[config.mk]
export PLATFORM = ihp-sg13g2
export DESIGN_NAME = cmp_pipe
export DESIGN_NICKNAME = d
export VERILOG_FILES = /design/src/rtl/cmp_pipe.sv
export SDC_FILE = /design/constraint.sdc
export NUM_CORES = 1
export LEC_CHECK = 0
export BUFFER_PORTS_ARGS = -buffer_cell sg13g2_buf_2
export CAP_MARGIN = 20
export CORE_MARGIN = 20
export CORE_UTILIZATION = 40
export CTS_BUF_LIST = sg13g2_buf_2 sg13g2_buf_4 sg13g2_buf_8
export DETAILED_ROUTE_END_ITERATION = 8
export GPL_ROUTABILITY_DRIVEN = 0
export PLACE_DENSITY_LB_ADDON = 0.15
export SLEW_MARGIN = 20
export SYNTH_ARGS = -nofsm -noshare
export SYNTH_HDL_FRONTEND = slang
export SYNTH_SLANG_ARGS = --single-unit
[constraint.sdc]
create_clock -name clk -period 1.7 [get_ports clk]
set_input_delay 0 -clock clk [delete_from_list [all_inputs] [get_ports clk]]
set_output_delay 0 -clock clk [all_outputs]
set_load 0.1 [all_outputs]
[src/rtl/cmp_pipe.sv]
// cmp_pipe: two-stage valid/ready SIMD compare unit producing per-lane masks and a zero flag.
// Define CMP_PIPE_PERF_EN to add the perf_ops / perf_true output-transfer counters.
module cmp_pipe #(
  parameter int unsigned WIDTH = 32,
  parameter int unsigned LANES = 1,
  parameter int unsigned TAG_W = 4
) (
  input  logic             clk,
  input  logic             rst,
  input  logic             in_valid,
  output logic             in_ready,
  input  logic [WIDTH-1:0] in_a,
  input  logic [WIDTH-1:0] in_b,
  input  logic [2:0]       in_mode,
  input  logic [TAG_W-1:0] in_tag,
  output logic             out_valid,
  input  logic             out_ready,
  output logic [WIDTH-1:0] out_result,
  output logic             out_flag,
  output logic [TAG_W-1:0] out_tag
`ifdef CMP_PIPE_PERF_EN
  ,
  output logic [31:0]      perf_ops,
  output logic [31:0]      perf_true
`endif
);

  localparam int unsigned LW = WIDTH / LANES;

  localparam logic [2:0] ModeSeq  = 3'b000;
  localparam logic [2:0] ModeSne  = 3'b001;
  localparam logic [2:0] ModeSlt  = 3'b010;
  localparam logic [2:0] ModeSle  = 3'b011;
  localparam logic [2:0] ModeSgt  = 3'b100;
  localparam logic [2:0] ModeSge  = 3'b101;
  localparam logic [2:0] ModeSltu = 3'b110;
  localparam logic [2:0] ModeSleu = 3'b111;

  if (!(LANES == 1 || LANES == 2 || LANES == 4) || (WIDTH % LANES) != 0) begin : g_bad_cfg
    $error("cmp_pipe: illegal WIDTH/LANES combination");
  end

  function automatic logic lane_true(input logic [2:0] mode, input logic eq, input logic slt,
                                     input logic ult);
    logic res;
    res = 1'b0;
    unique case (mode)
      ModeSeq:  res = eq;
      ModeSne:  res = !eq;
      ModeSlt:  res = slt;
      ModeSle:  res = slt || eq;
      ModeSgt:  res = !(slt || eq);
      ModeSge:  res = !slt;
      ModeSltu: res = ult;
      ModeSleu: res = ult || eq;
      default:  res = 1'b0;
    endcase
    return res;
  endfunction

  logic             r_s1_valid;
  logic [WIDTH-1:0] r_s1_a;
  logic [WIDTH-1:0] r_s1_b;
  logic [2:0]       r_s1_mode;
  logic [TAG_W-1:0] r_s1_tag;

  logic             r_s2_valid;
  logic [WIDTH-1:0] r_s2_result;
  logic             r_s2_flag;
  logic [TAG_W-1:0] r_s2_tag;

  logic             w_s2_load;
  logic [WIDTH-1:0] w_result;

  // S2 frees up when empty or draining; S1 moves under the same condition.
  assign w_s2_load = !r_s2_valid || out_ready;
  assign in_ready  = !r_s1_valid || w_s2_load;

  // Each lane compares its own sub-word; sign is the lane MSB, nothing crosses lanes.
  for (genvar g = 0; g < LANES; g++) begin : g_lane
    logic [LW-1:0] w_a;
    logic [LW-1:0] w_b;
    logic          w_true;
    assign w_a    = r_s1_a[g*LW +: LW];
    assign w_b    = r_s1_b[g*LW +: LW];
    assign w_true = lane_true(r_s1_mode, w_a == w_b, $signed(w_a) < $signed(w_b), w_a < w_b);
    assign w_result[g*LW +: LW] = {LW{w_true}};
  end

  always_ff @(posedge clk) begin
    if (rst) begin
      r_s1_valid  <= 1'b0;
      r_s1_a      <= '0;
      r_s1_b      <= '0;
      r_s1_mode   <= '0;
      r_s1_tag    <= '0;
      r_s2_valid  <= 1'b0;
      r_s2_result <= '0;
      r_s2_flag   <= 1'b1;
      r_s2_tag    <= '0;
    end else begin
      if (in_ready) begin
        r_s1_valid <= in_valid;
        if (in_valid) begin
          r_s1_a    <= in_a;
          r_s1_b    <= in_b;
          r_s1_mode <= in_mode;
          r_s1_tag  <= in_tag;
        end
      end
      if (w_s2_load) begin
        r_s2_valid <= r_s1_valid;
        if (r_s1_valid) begin
          r_s2_result <= w_result;
          r_s2_flag   <= ~|w_result;
          r_s2_tag    <= r_s1_tag;
        end
      end
    end
  end

  assign out_valid  = r_s2_valid;
  assign out_result = r_s2_result;
  assign out_flag   = r_s2_flag;
  assign out_tag    = r_s2_tag;

`ifdef CMP_PIPE_PERF_EN
  logic [31:0] r_perf_ops;
  logic [31:0] r_perf_true;

  always_ff @(posedge clk) begin
    if (rst) begin
      r_perf_ops  <= '0;
      r_perf_true <= '0;
    end else if (r_s2_valid && out_ready) begin
      r_perf_ops <= r_perf_ops + 32'd1;
      if (!r_s2_flag) begin
        r_perf_true <= r_perf_true + 32'd1;
      end
    end
  end

  assign perf_ops  = r_perf_ops;
  assign perf_true = r_perf_true;
`endif

endmodule

[Word-level counts from Yosys, hierarchy flattened]
Cells that the tools add are included.
Storage, ports and cells
  flip-flop bits (word level): 79
  logic and storage cells: 33
Cells by class
  order comparisons: 2
  equal/unequal tests: 8
  muxes and demuxes: 1
  reductions and logical operators: 13
Operator list (number)
  $lt 32x32->1: 2
  $eq 32x32->1: 1
  $eq 3x3->1 const B: 4
  $pmux 1 s8: 1
  $eq 3x2->1 const B: 2
  $logic_not 1->1: 6
  $logic_or 1x1->1: 4
  $reduce_and 2->1: 2
  $eq 3x1->1 const B: 1
  $logic_not 3->1: 1

[Depth between registers and ports, before layout]
Gate-level depths: netlist (run 1).
  depth after elaboration: 5
  gate-level depth with buffers: 9
  mapped depth without buffers: 8

[Worst setup path before layout (run 1)]
Ideal clock, no wire load.
  path kind: flip-flop to flip-flop
  start point: reg r_s2_valid (netlist: out_valid)
  end point: reg r_s1_a[20] (netlist: g_lane[0].w_a[20])
  setup time: 0.126 ns
  arrival time: 1.568 ns
  required time: 1.574 ns
  slack: 0.005 ns
  stages on the path, launching flop included: 9
  buffers on the path: 3
  clock period less this slack: 1.695 ns
  path through: dfrbpq_1 -> nand2b_1 -> or2_1 -> buf_1 -> nand2_1 -> buf_1 -> buf_1 -> nand2_1 -> a21oi_1
Between the ends
  cells in the longest elaborated chain, start to end: 4
RTL lines
  start, declared: RTL line 67  | logic r_s2_valid;
  start signal, assigned: RTL line 112  | r_s2_valid <= r_s1_valid;
  $logic_not 1->1: RTL line 76  | assign w_s2_load = !r_s2_valid || out_ready;
  $logic_or 1x1->1: RTL line 76
  $logic_or 1x1->1: RTL line 77  | assign in_ready = !r_s1_valid || w_s2_load;
  named net in_ready: RTL line 11  | output logic in_ready,
  $reduce_and 2->1 (no source line)
  end signal, assigned: RTL line 105  | r_s1_a <= in_a;
  end, declared: RTL line 62  | logic [WIDTH-1:0] r_s1_a;
The timed path passes the listed nets, and every way through them passes these cells.
A chain may end at the register's enable or synchronous reset.

[Worst setup path in the final report (run 1)]
  start point: reg r_s1_a[10] (netlist: g_lane[0].w_a[10])
  end point: reg, netlist name out_result[0]
Between the ends
  cells in the longest elaborated chain, start to end: 4
  elaborated cells between the ends (all ways): 9
  classes of those cells: 2 x order compare; 1 x eq/ne; 1 x mux; 5 x reduce/logical
RTL lines
  $lt 32x32->1 / $eq 32x32->1 (equally long branches): RTL line 86  | assign w_true = lane_true(r_s1_mode, w_a == w_b, $signed(w_a) < $signed(w_b), w_a < w_b);
  $logic_or 1x1->1: RTL line 51, 52
  $logic_not 1->1: RTL line 52  | ModeSgt: res = !(slt || eq);
  $pmux 1 s8 (*): RTL line 47  | unique case (mode)
Every way passes the cells marked *; elsewhere a longest branch is shown, timed or not.

==> flow_summary.yaml, run 1 <==
worst_setup_path:
  crit_top_cell: "nor4_2"
  critPathSlowestCell: "dfrbpq_1"
  slowest_delay_ns: 0.23
  critPathLaunchType: "register"
  crit_type: "reg -> reg"
  critPathTopFamily: "simple AND/OR/NAND/NOR gates"
  critPathCaptureType: "register"
  critPathMaxFanout: 6
  cp_cell_sequence: "xor2_1 -> nor4_2 -> nand4_1 -> nor4_2 -> xnor2_1 -> o21ai_1 -> a21oi_2 -> a221oi_1"
  critPathBufInv: 0
  crit_required_ns: 1.78
  critPathArrivalTime_ns: 1.65
sta:
  setup_violations: 0
  final_max_slew_viol_count: 0
  period_share_pct: 92.4
  drv_fanout: 1
  layout_setup_ws_ns: 0.129
  fmax_mhz: 637
  skew_ns: 0.0118
  rsz0062_at_grt: "false"
  hold_viol_final: 0
  worst_pin_slew_ns: 0.237
  fin_crit_ns: 1.57
  maxSlewHeadroom_pct: 90.5
  fin_setup_tns_ns: 0
clock_tree:
  root_buffer: "buf_8"
  cts_tree: "built"
  clkSlewWorstSetupHoldPaths_ns: 0.03
  h-tree-depth: 4
  clockBufferDepth: 2
  cts_buffers: 17
  clock-sinks: 79
  clkLatencyLatePin_ns: 0.24
layout:
  diodes: 0
  areaGrowthSynthToFinish_pct: 36.6
  layout.nets: 939
  fillers: 1140
  drive_gt1_share_pct: 17.1
global_route:
  first_global_vias: 4529
  grt_usage_pct: 7.26
  overflow: 0
  antenna_found_initial: 0
  grt_pass1_wl_um: 28500
  grt_max_degree: 17
run_status:
  status: "finished with violations"
  violations: "max-fanout violations"
synth:
  synth_area_leader_cell: "dfrbpq_1"
  netlist_area_mm2: 0.00849
  syn_inst: 597
  synth_area_leaders: "dfrbpq_1 46%, nand2_1 14%, a21oi_1 9.2%"
  yosysMostFrequentCell: "nand2_1"
  yosysSeqAreaShare_pct: 45.6
  synthTopCellsByCount: "158 x nand2_1, 86 x a21oi_1, 79 x dfrbpq_1"
  yosysUniqueCellTypes: 32
  synth_ff_type: "dfrbpq_1"
  ys_ff_latch: 79
  synth_top_area_share_pct: 45.6
  ys_warn_count: 1
  synth_area_per_cell_um2: 14.2
floorplanning:
  core_area_mm2: 0.0203
  die-area_mm2: 0.0345
  rows: 37
  start_util_pct: 41.7
  die_width_um: 186
  io-pin-count: 114
  n_tap_cell: 0
  die_h_um: 186
pwr:
  switching_share_pct: 22.2
  power_frac_comb_pct: 17.8
  power_density_mw_per_mm2: 410
  p_leak_uw: 0.614
  intPower_uw: 3700
  clkPwrFrac_pct: 25.6
  seq_power_share_pct: 56.6
  ir_drop_v: 0.00875
  switchingPower_uw: 1050
routing:
  wl_metal4_um: 270
  drt-total-wl_um: 18500
  wl_metal3_um: 7050
  viasPerCell: 5.17
  drt-pass1-iter-count: 4
  wl_per_cell_um: 21.5
  vias: 4463
  drt-metal2-wl_um: 11200
  detail-route-antenna-nets: 0
  drcViolationCount: 0
  drt-initial-drc-count: 158
placed_design:
  dp_slack_ns: 0.0955
  dp_hpwl_um: 14900
  port-buffer-count: 113
run:
  max-cap-violations: 0
min_path:
  hold_path.class: "in -> reg"
kinds of logic (layout without fill, tap and decap cells):
group / Yosys count / in the layout / share of synthesized area [%]
flip-flops: 79 / 79 / 45.6
XOR/XNOR: 25 / 25 / 4.27
buffers and inverters: 77 / 265 / 6.50
AND/OR/NAND/NOR: 292 / 292 / 29.3
multiplexers: 1 / 1 / 0.214
AO/OA/AOI/OAI: 122 / 122 / 14.1
other: 1 / 79 / 0.0855
final timing paths:
kind                                         from       endpoint  slack (ns)  cells after the start
worst min-delay path                    out_ready      out_valid        0.04                      3
worst max-delay path            g_lane[0].w_a[10]  out_result[0]        0.13                      8
worst max register to register  g_lane[0].w_a[10]  out_result[0]        0.13                      8
worst min register to register        r_s1_tag[1]     out_tag[1]        0.29                      2
layout make-up:
type | instances | area, um2 | area share (%)
inverters | 17 | 92.5 | 0.798
multi-input cells | 440 | 4060 | 35.0
flip-flops and latches | 79 | 3870 | 33.4
clock buffers | 17 | 401 | 3.46
repair buffers | 230 | 2590 | 22.4
tie cells | 79 | 573 | 4.94
clock inverters | 1 | 5.44 | 0.0469
flip-flops by register name, indices dropped and copies added (netlist names):
register / count
g_lane.w_a: 32
g_lane.w_b: 32
out_tag: 4
r_s1_tag: 4
r_s1_mode: 3
out_flag: 1
out_result: 1
out_valid: 1
r_s1_valid: 1
power by group through the flow:
stage	Clock, uW	Sequential (uW)	Combinational (uW)
finish	1220	2690	849
global route	1320	2700	917
CTS	1250	2690	848
detailed placement	0	2710	740
global placement	0	2710	732
floorplan	0	2720	539
layout by cell type, fill, tap and decap left out, types with 7 or more instances in the layout:
cell type / synthesis / layout
a21oi_1: 86 / 86
a221oi_1: 11 / 11
buf_1: 58 / 32
buf_2: 0 / 121
buf_8: 1 / 18
dfrbpq_1: 79 / 79
dlygate4sd3_1: 0 / 75
inv_1: 17 / 18
nand2_1: 158 / 158
nand2b_1: 33 / 33
nand3_1: 7 / 7
nand4_1: 8 / 8
nor2_1: 12 / 12
nor2b_1: 34 / 34
nor3_1: 8 / 8
o21ai_1: 17 / 17
tiehi: 1 / 79
xor2_1: 19 / 19
what timing repair did:
action,4_1_cts,5_1_grt
hold buffers,75,0
resized for setup,0,1
setup buffers,0,1
hold endpoints to repair,72,0
setup endpoints to repair,0,3
stage by stage:
step / util, % / cells / power (uW) / hold WS (ns) / instance area, um2
after floorplan: - / 675 / 3260 / 0.103 / 9060
after global placement: 48.9 / 769 / 3440 / 0.169 / 9950
after detailed placement: 48.9 / 769 / 3450 / 0.171 / 9950
after CTS: 56.9 / 862 / 4790 / 0.0275 / 11600
after global routing: 57.0 / 863 / 4930 / 0.0188 / 11600
final: 57.0 / 863 / 4760 / 0.0399 / 11600
metal layers:
layer   track usage, %  vias to the layer above  part of all wire (%)
Metal2            20.2                     1930                    60
Metal4               0                        2                   1.5
Metal1               -                     2477                     -
Metal3            10.0                       54                    38
Metal5               0                        -                0.0054
tightest hold or removal path, delay by kind of cell:
kind                   cells  cell delay (ns)
AO/OA/AOI/OAI              1             0.08
buffers and inverters      1             0.05
AND/OR/NAND/NOR            1             0.10
(Power assumes the default switching activity.)
==> inputs of run 2 (changes only) <==
--- a/config.mk
+++ b/config.mk
@@ -12,6 +12,7 @@
 export CTS_BUF_LIST = sg13g2_buf_2 sg13g2_buf_4 sg13g2_buf_8
 export DETAILED_ROUTE_END_ITERATION = 8
 export GPL_ROUTABILITY_DRIVEN = 0
+export MAX_ROUTING_LAYER = Metal4
 export PLACE_DENSITY_LB_ADDON = 0.15
 export SLEW_MARGIN = 20
 export SYNTH_ARGS = -nofsm -noshare
==> constraint.sdc (replaced) <==
create_clock -name clk -period 1.7 [get_ports clk]
set_input_delay 0.34 -clock clk [delete_from_list [all_inputs] [get_ports clk]]
set_output_delay 0.34 -clock clk [all_outputs]
set_load 0.1 [all_outputs]
==> run 2 against run 1 <==
  * The run still ends with max-fanout violations unresolved
  * Combinational power decreased by 11%
  * Total power is 2.0% lower
  * Clock power is essentially flat
  * Core utilization shrank 5.6 points
  * Clock skew down 0.0053 ns
  * Hold slack improved by 0.24 ns
  * Maximum frequency barely moved
==> flow_summary.yaml, run 2 (synthesis results as in run 1) <==
routing:
  detail-route-antenna-nets: 0
  drt-initial-drc-count: 106
  drt-pass1-iter-count: 4
  drcViolationCount: 0
  wl_per_cell_um: 22.6
  vias: 4251
  drt-total-wl_um: 18000
  viasPerCell: 5.35
sta:
  fin_setup_tns_ns: 0
  setup_violations: 0
  fin_crit_ns: 1.57
  hold_slack_ns: 0.280
  maxSlewHeadroom_pct: 90.0
  final_max_slew_viol_count: 0
  period_share_pct: 92.5
  drv_fanout: 1
  worst_pin_slew_ns: 0.250
  layout_setup_ws_ns: 0.128
  hold_viol_final: 0
  fmax_mhz: 636
  skew_ns: 0.00648
worst_setup_path:
  critPathArrivalTime_ns: 1.66
  rr_worst_depth: 9
  regToRegSetupSlack_ns: 0.13
  crit_type: "reg -> reg"
  r2r_end: "out_result[0]"
  critPathSlowestCell: "dfrbpq_1"
  cp_cell_sequence: "xor2_1 -> nor4_2 -> nand4_1 -> buf_2 -> nor4_2 -> xnor2_1 -> o21ai_1 -> a21oi_2 -> a221oi_1"
  timing.rr.start: "g_lane[0].w_b[28]"
  slowest_delay_ns: 0.21
  critPathBufInv: 1
  critPathLaunchType: "register"
  critPathTopFamily: "simple AND/OR/NAND/NOR gates"
  critPathCaptureType: "register"
  crit_top_cell: "nor4_2"
  critPathMaxFanout: 5
  crit_required_ns: 1.79
min_path:
  hold_path_end: "g_lane[0].w_b[24]"
  min_from: "in_b[24]"
  hold_path.class: "in -> reg"
  holdPathStages: 3
pwr:
  power_density_mw_per_mm2: 446
  ir_drop_v: 0.00720
  p_leak_uw: 0.658
floorplanning:
  die-area_mm2: 0.0345
  n_tap_cell: 0
  io-pin-count: 114
  rows: 37
  core_area_mm2: 0.0203
  die_width_um: 186
  start_util_pct: 41.7
  die_h_um: 186
clock_tree:
  clkSlewWorstSetupHoldPaths_ns: 0.03
  clock-sinks: 79
  root_buffer: "buf_8"
  cts_tree: "built"
  clockBufferDepth: 2
  h-tree-depth: 4
  cts_buffers: 17
  clkLatencyLatePin_ns: 0.23
layout:
  layout_common_cells: "158 x nand2_1, 123 x buf_2, 86 x a21oi_1, 79 x dfrbpq_1, 79 x tiehi"
  final_common_cell: "nand2_1"
  instances_no_fill: 795
  diodes: 0
  drive_gt1_share_pct: 19.1
  layout.nets: 871
  areaGrowthSynthToFinish_pct: 23.2
  final_cell_area_mm2: 0.0105
global_route:
  first_global_vias: 4370
  antenna_found_initial: 0
  overflow: 0
  grt_usage_pct: 9.83
  grt_pass1_wl_um: 27400
  grt_max_degree: 17
placed_design:
  dp_slack_ns: 0.105
  port-buffer-count: 113
  dp_hpwl_um: 14900
  place_inst: 775
  dpl_cell_area_mm2: 0.0100
run:
  max-cap-violations: 0
run_status:
  status: "finished with violations"
  violations: "max-fanout violations"
[run 2: cell types whose count changed in the layout (fill, tap and decap cells not counted)]
cell	delta
buf_2	+2
buf_4	-1
buf_1	+4
nor4_1	-1
dlygate4sd3_1	-75
buf_8	+2
nor4_2	+1
[run 2: worst reg2reg max path, stage delays in order (launching register included)]
cell	delay, ns
dfrbpq_1	0.21
xor2_1	0.17
nor4_2	0.19
nand4_1	0.13
buf_2	0.12
nor4_2	0.20
xnor2_1	0.11
o21ai_1	0.12
a21oi_2	0.05
a221oi_1	0.14
[run 2: area by class of cell]
type / count / area (um2)
Sequential cell: 79 / 3870
Timing Repair Buffer: 162 / 1450
Fill cell: 1230 / 9880
Inverter: 17 / 92.5
Clock buffer: 17 / 401
Clock inverter: 1 / 5.44
Tie cell: 79 / 573
Multi-Input combinational cell: 440 / 4070
[run 2: report_power, final]
group / internal [uW] / total, uW / switching (uW)
logic: 262 / 753 / 492
clock network: 728 / 1220 / 493
registers: 2630 / 2690 / 62.2
[run 2: layer usage]
| metal | global-route usage [%] | vias to the layer above | wire [um] |
|---|---|---|---|
| Metal4 | 0 | 0 | 144 |
| Metal2 | 18.9 | 1881 | 10700 |
| Metal1 | - | 2341 | - |
| Metal3 | 10.4 | 29 | 7090 |
| Metal5 | - | - | 0 |
[run 2: worst max path at each step]
| stage | startpoint | end | slack [ns] | depth (start not counted) |
|---|---|---|---|---|
| detailed placement | g_lane[0].w_b[28] | out_result[0] | 0.11 | 8 |
| CTS | g_lane[0].w_b[28] | out_result[0] | 0.09 | 8 |
| finish | g_lane[0].w_b[28] | out_result[0] | 0.13 | 9 |
| global route | g_lane[0].w_b[28] | out_result[0] | -0.008 | 9 |
| global placement | g_lane[0].w_b[28] | out_result[0] | 0.16 | 8 |
| floorplan | out_valid | g_lane[0].w_a[20] | 0.005 | 8 |
[run 2: metrics by stage]
step	utilization [%]	total power, uW
after floorplan	-	3260
after global placement	49.3	3450
after detailed placement	49.3	3460
after CTS	51.3	4700
after global routing	51.4	4840
final	51.4	4670
[run 2: what timing repair did]
action / 4_1_cts / 5_1_grt
endpoints found under the hold margin: 0 / 0
hold buffers: 0 / 0
resized for setup: 0 / 1
setup buffers: 0 / 2
endpoints found under the setup margin: 0 / 2
==> inputs of run 3 (changes only) <==
--- a/config.mk
+++ b/config.mk
@@ -7,13 +7,13 @@
 export LEC_CHECK = 0
 export BUFFER_PORTS_ARGS = -buffer_cell sg13g2_buf_2
 export CAP_MARGIN = 20
+export CORE_ASPECT_RATIO = 0.6
 export CORE_MARGIN = 20
-export CORE_UTILIZATION = 40
+export CORE_UTILIZATION = 30
 export CTS_BUF_LIST = sg13g2_buf_2 sg13g2_buf_4 sg13g2_buf_8
 export DETAILED_ROUTE_END_ITERATION = 8
 export GPL_ROUTABILITY_DRIVEN = 0
 export MAX_ROUTING_LAYER = Metal4
-export PLACE_DENSITY_LB_ADDON = 0.15
 export SLEW_MARGIN = 20
 export SYNTH_ARGS = -nofsm -noshare
 export SYNTH_HDL_FRONTEND = slang
==> run 3 against run 2 <==
  * The run still ends with max-fanout violations unresolved
  * Largest cell class unchanged
  * Critical endpoint unchanged
  * Combinational power up 2%
  * Sequential share of layout area down 0.24 points
  * Maximum frequency down 1.1%
  * Via count down 1.7%
  * Cell count up 0.25%
==> flow_summary.yaml, run 3 (synthesis results as in run 1) <==
global_route:
  grt_max_degree: 17
  overflow: 0
  first_global_vias: 4692
  grt_pass1_wl_um: 29100
  grt_usage_pct: 8.10
  antenna_found_initial: 0
pwr:
  power_frac_comb_pct: 16.4
  ir_drop_v: 0.00656
  p_leak_uw: 1.07
  intPower_uw: 3630
  power_density_mw_per_mm2: 445
  seq_power_share_pct: 57.4
  clkPwrFrac_pct: 26.3
  switching_share_pct: 22.7
  switchingPower_uw: 1060
clock_tree:
  cts-hold-fix-buffers: 0
  cts_buffers: 17
  clockBufferDepth: 2
  clkLatencyLatePin_ns: 0.23
  clock-sinks: 79
  cts_tree: "built"
  root_buffer: "buf_8"
  clkSlewWorstSetupHoldPaths_ns: 0.03
  h-tree-depth: 4
sta:
  worst_pin_slew_ns: 0.273
  rsz0062_at_grt: "false"
  fin_crit_ns: 1.59
  hold_viol_final: 0
  drv_fanout: 1
  final_max_slew_viol_count: 0
  fin_setup_tns_ns: 0
  maxSlewHeadroom_pct: 89.1
  fmax_mhz: 629
  skew_ns: 0.00689
  period_share_pct: 93.5
  setup_violations: 0
routing:
  drt-pass1-iter-count: 4
  drt-metal2-wl_um: 9170
  drt-total-wl_um: 18900
  wl_per_cell_um: 23.7
  vias: 4180
  detail-route-antenna-nets: 0
  wl_metal4_um: 102
  wl_metal3_um: 9650
  drt-initial-drc-count: 163
  top_layer: "Metal4"
  drcViolationCount: 0
  viasPerCell: 5.24
min_path:
  min_from: "rst"
  hold_path.class: "in -> reg"
floorplanning:
  die-area_mm2: 0.0438
  io-pin-count: 114
  rows: 33
  die_width_um: 257
  core_area_mm2: 0.0271
  start_util_pct: 31.4
  n_tap_cell: 0
  die_h_um: 170
layout:
  fillers: 1770
  final_cell_area_mm2: 0.0105
  layout.nets: 873
  final_common_cell: "nand2_1"
  areaGrowthSynthToFinish_pct: 24.1
  layout_common_cells: "158 x nand2_1, 126 x buf_2, 86 x a21oi_1, 79 x tiehi, 78 x dfrbpq_1"
  diodes: 0
  drive_gt1_share_pct: 20.1
placed_design:
  dp_hpwl_um: 15800
  port-buffer-count: 113
  dpl_cell_area_mm2: 0.0101
run_status:
  violations: "max-fanout violations"
  status: "finished with violations"
worst_setup_path:
  timing.rr.start: "g_lane[0].w_b[21]"
  critPathArrivalTime_ns: 1.68
  cp_cell_sequence: "nor2b_1 -> nor4_1 -> nand4_1 -> buf_2 -> nor4_2 -> xnor2_1 -> o21ai_1 -> a21oi_2 -> a221oi_1"
  critPathSlowestCell: "nor4_1"
  crit_type: "reg -> reg"
  critPathMaxFanout: 4
  critPathLaunchType: "register"
  regToRegSetupSlack_ns: 0.11
  crit_required_ns: 1.79
  slowest_delay_ns: 0.27
  crit_start: "g_lane[0].w_b[21]"
  critPathCaptureType: "register"
run:
  max-cap-violations: 0
-- run 3: cell count changes in the layout (fill, tap and decap cells not counted) --
cell	before	now
buf_4	0	2
nor4_1	5	6
dfrbpq_2	0	1
buf_1	36	30
nor4_2	7	6
buf_2	123	126
buf_8	20	23
dfrbpq_1	79	78
-- run 3: repair_timing --
action                     in CTS  in global routing
setup endpoints to repair       0                 10
hold endpoints to repair        0                  0
resized for setup               0                  2
setup buffers                   0                  2
-- run 3: layer usage --
metal   vias up  global-route usage, %
Metal2     1818                   12.3
Metal1     2342                      -
Metal4        0                      0
Metal5        -                      -
Metal3       20                   11.2
-- run 3: power groups by stage --
stage,clock (uW),sequential (uW),combinational (uW)
floorplan,0,2720,539
global placement,0,2710,758
detailed placement,0,2720,764
CTS,1260,2690,767
global route,1320,2700,834
finish,1230,2690,768
-- run 3: stage by stage --
step | setup slack (ns) | hold WS [ns] | total power [uW] | cells | util [%]
2_1_floorplan | 0.00535 | 0.273 | 3260 | 675 | -
3_3_place_gp | 0.148 | 0.282 | 3470 | 777 | 37.3
3_5_place_dp | 0.105 | 0.291 | 3480 | 777 | 37.3
4_1_cts | 0.0185 | 0.256 | 4720 | 795 | 38.8
5_1_grt | 0.00110 | 0.248 | 4860 | 797 | 38.9
6_report | 0.110 | 0.273 | 4690 | 797 | 38.9
-- run 3: final timing paths --
kind / to / cells past startpoint
worst max-delay path: out_result[0] / 9
worst min-delay path: out_result[0] / 2
worst min register to register: r_s1_tag[3] / 2
worst max register to register: out_result[0] / 9
-- run 3: worst max-delay path: cells and delay by family (launching register included) --
kind | cells | cell delay, ns
simple gates | 4 | 0.72
flops | 1 | 0.19
compound gates | 3 | 0.30
buf+inv | 1 | 0.12
xor+xnor | 1 | 0.10
-- run 3: layout make-up --
cell class                      instances  area (um2)  area share, %
Clock inverter                          1        5.44         0.0517
Timing Repair Buffer                  164        1530           14.5
Tie cell                               79         573           5.44
Clock buffer                           17         401           3.81
Sequential cell                        79        3870           36.7
Inverter                               17        92.5          0.878
Multi-Input combinational cell        440        4060           38.5
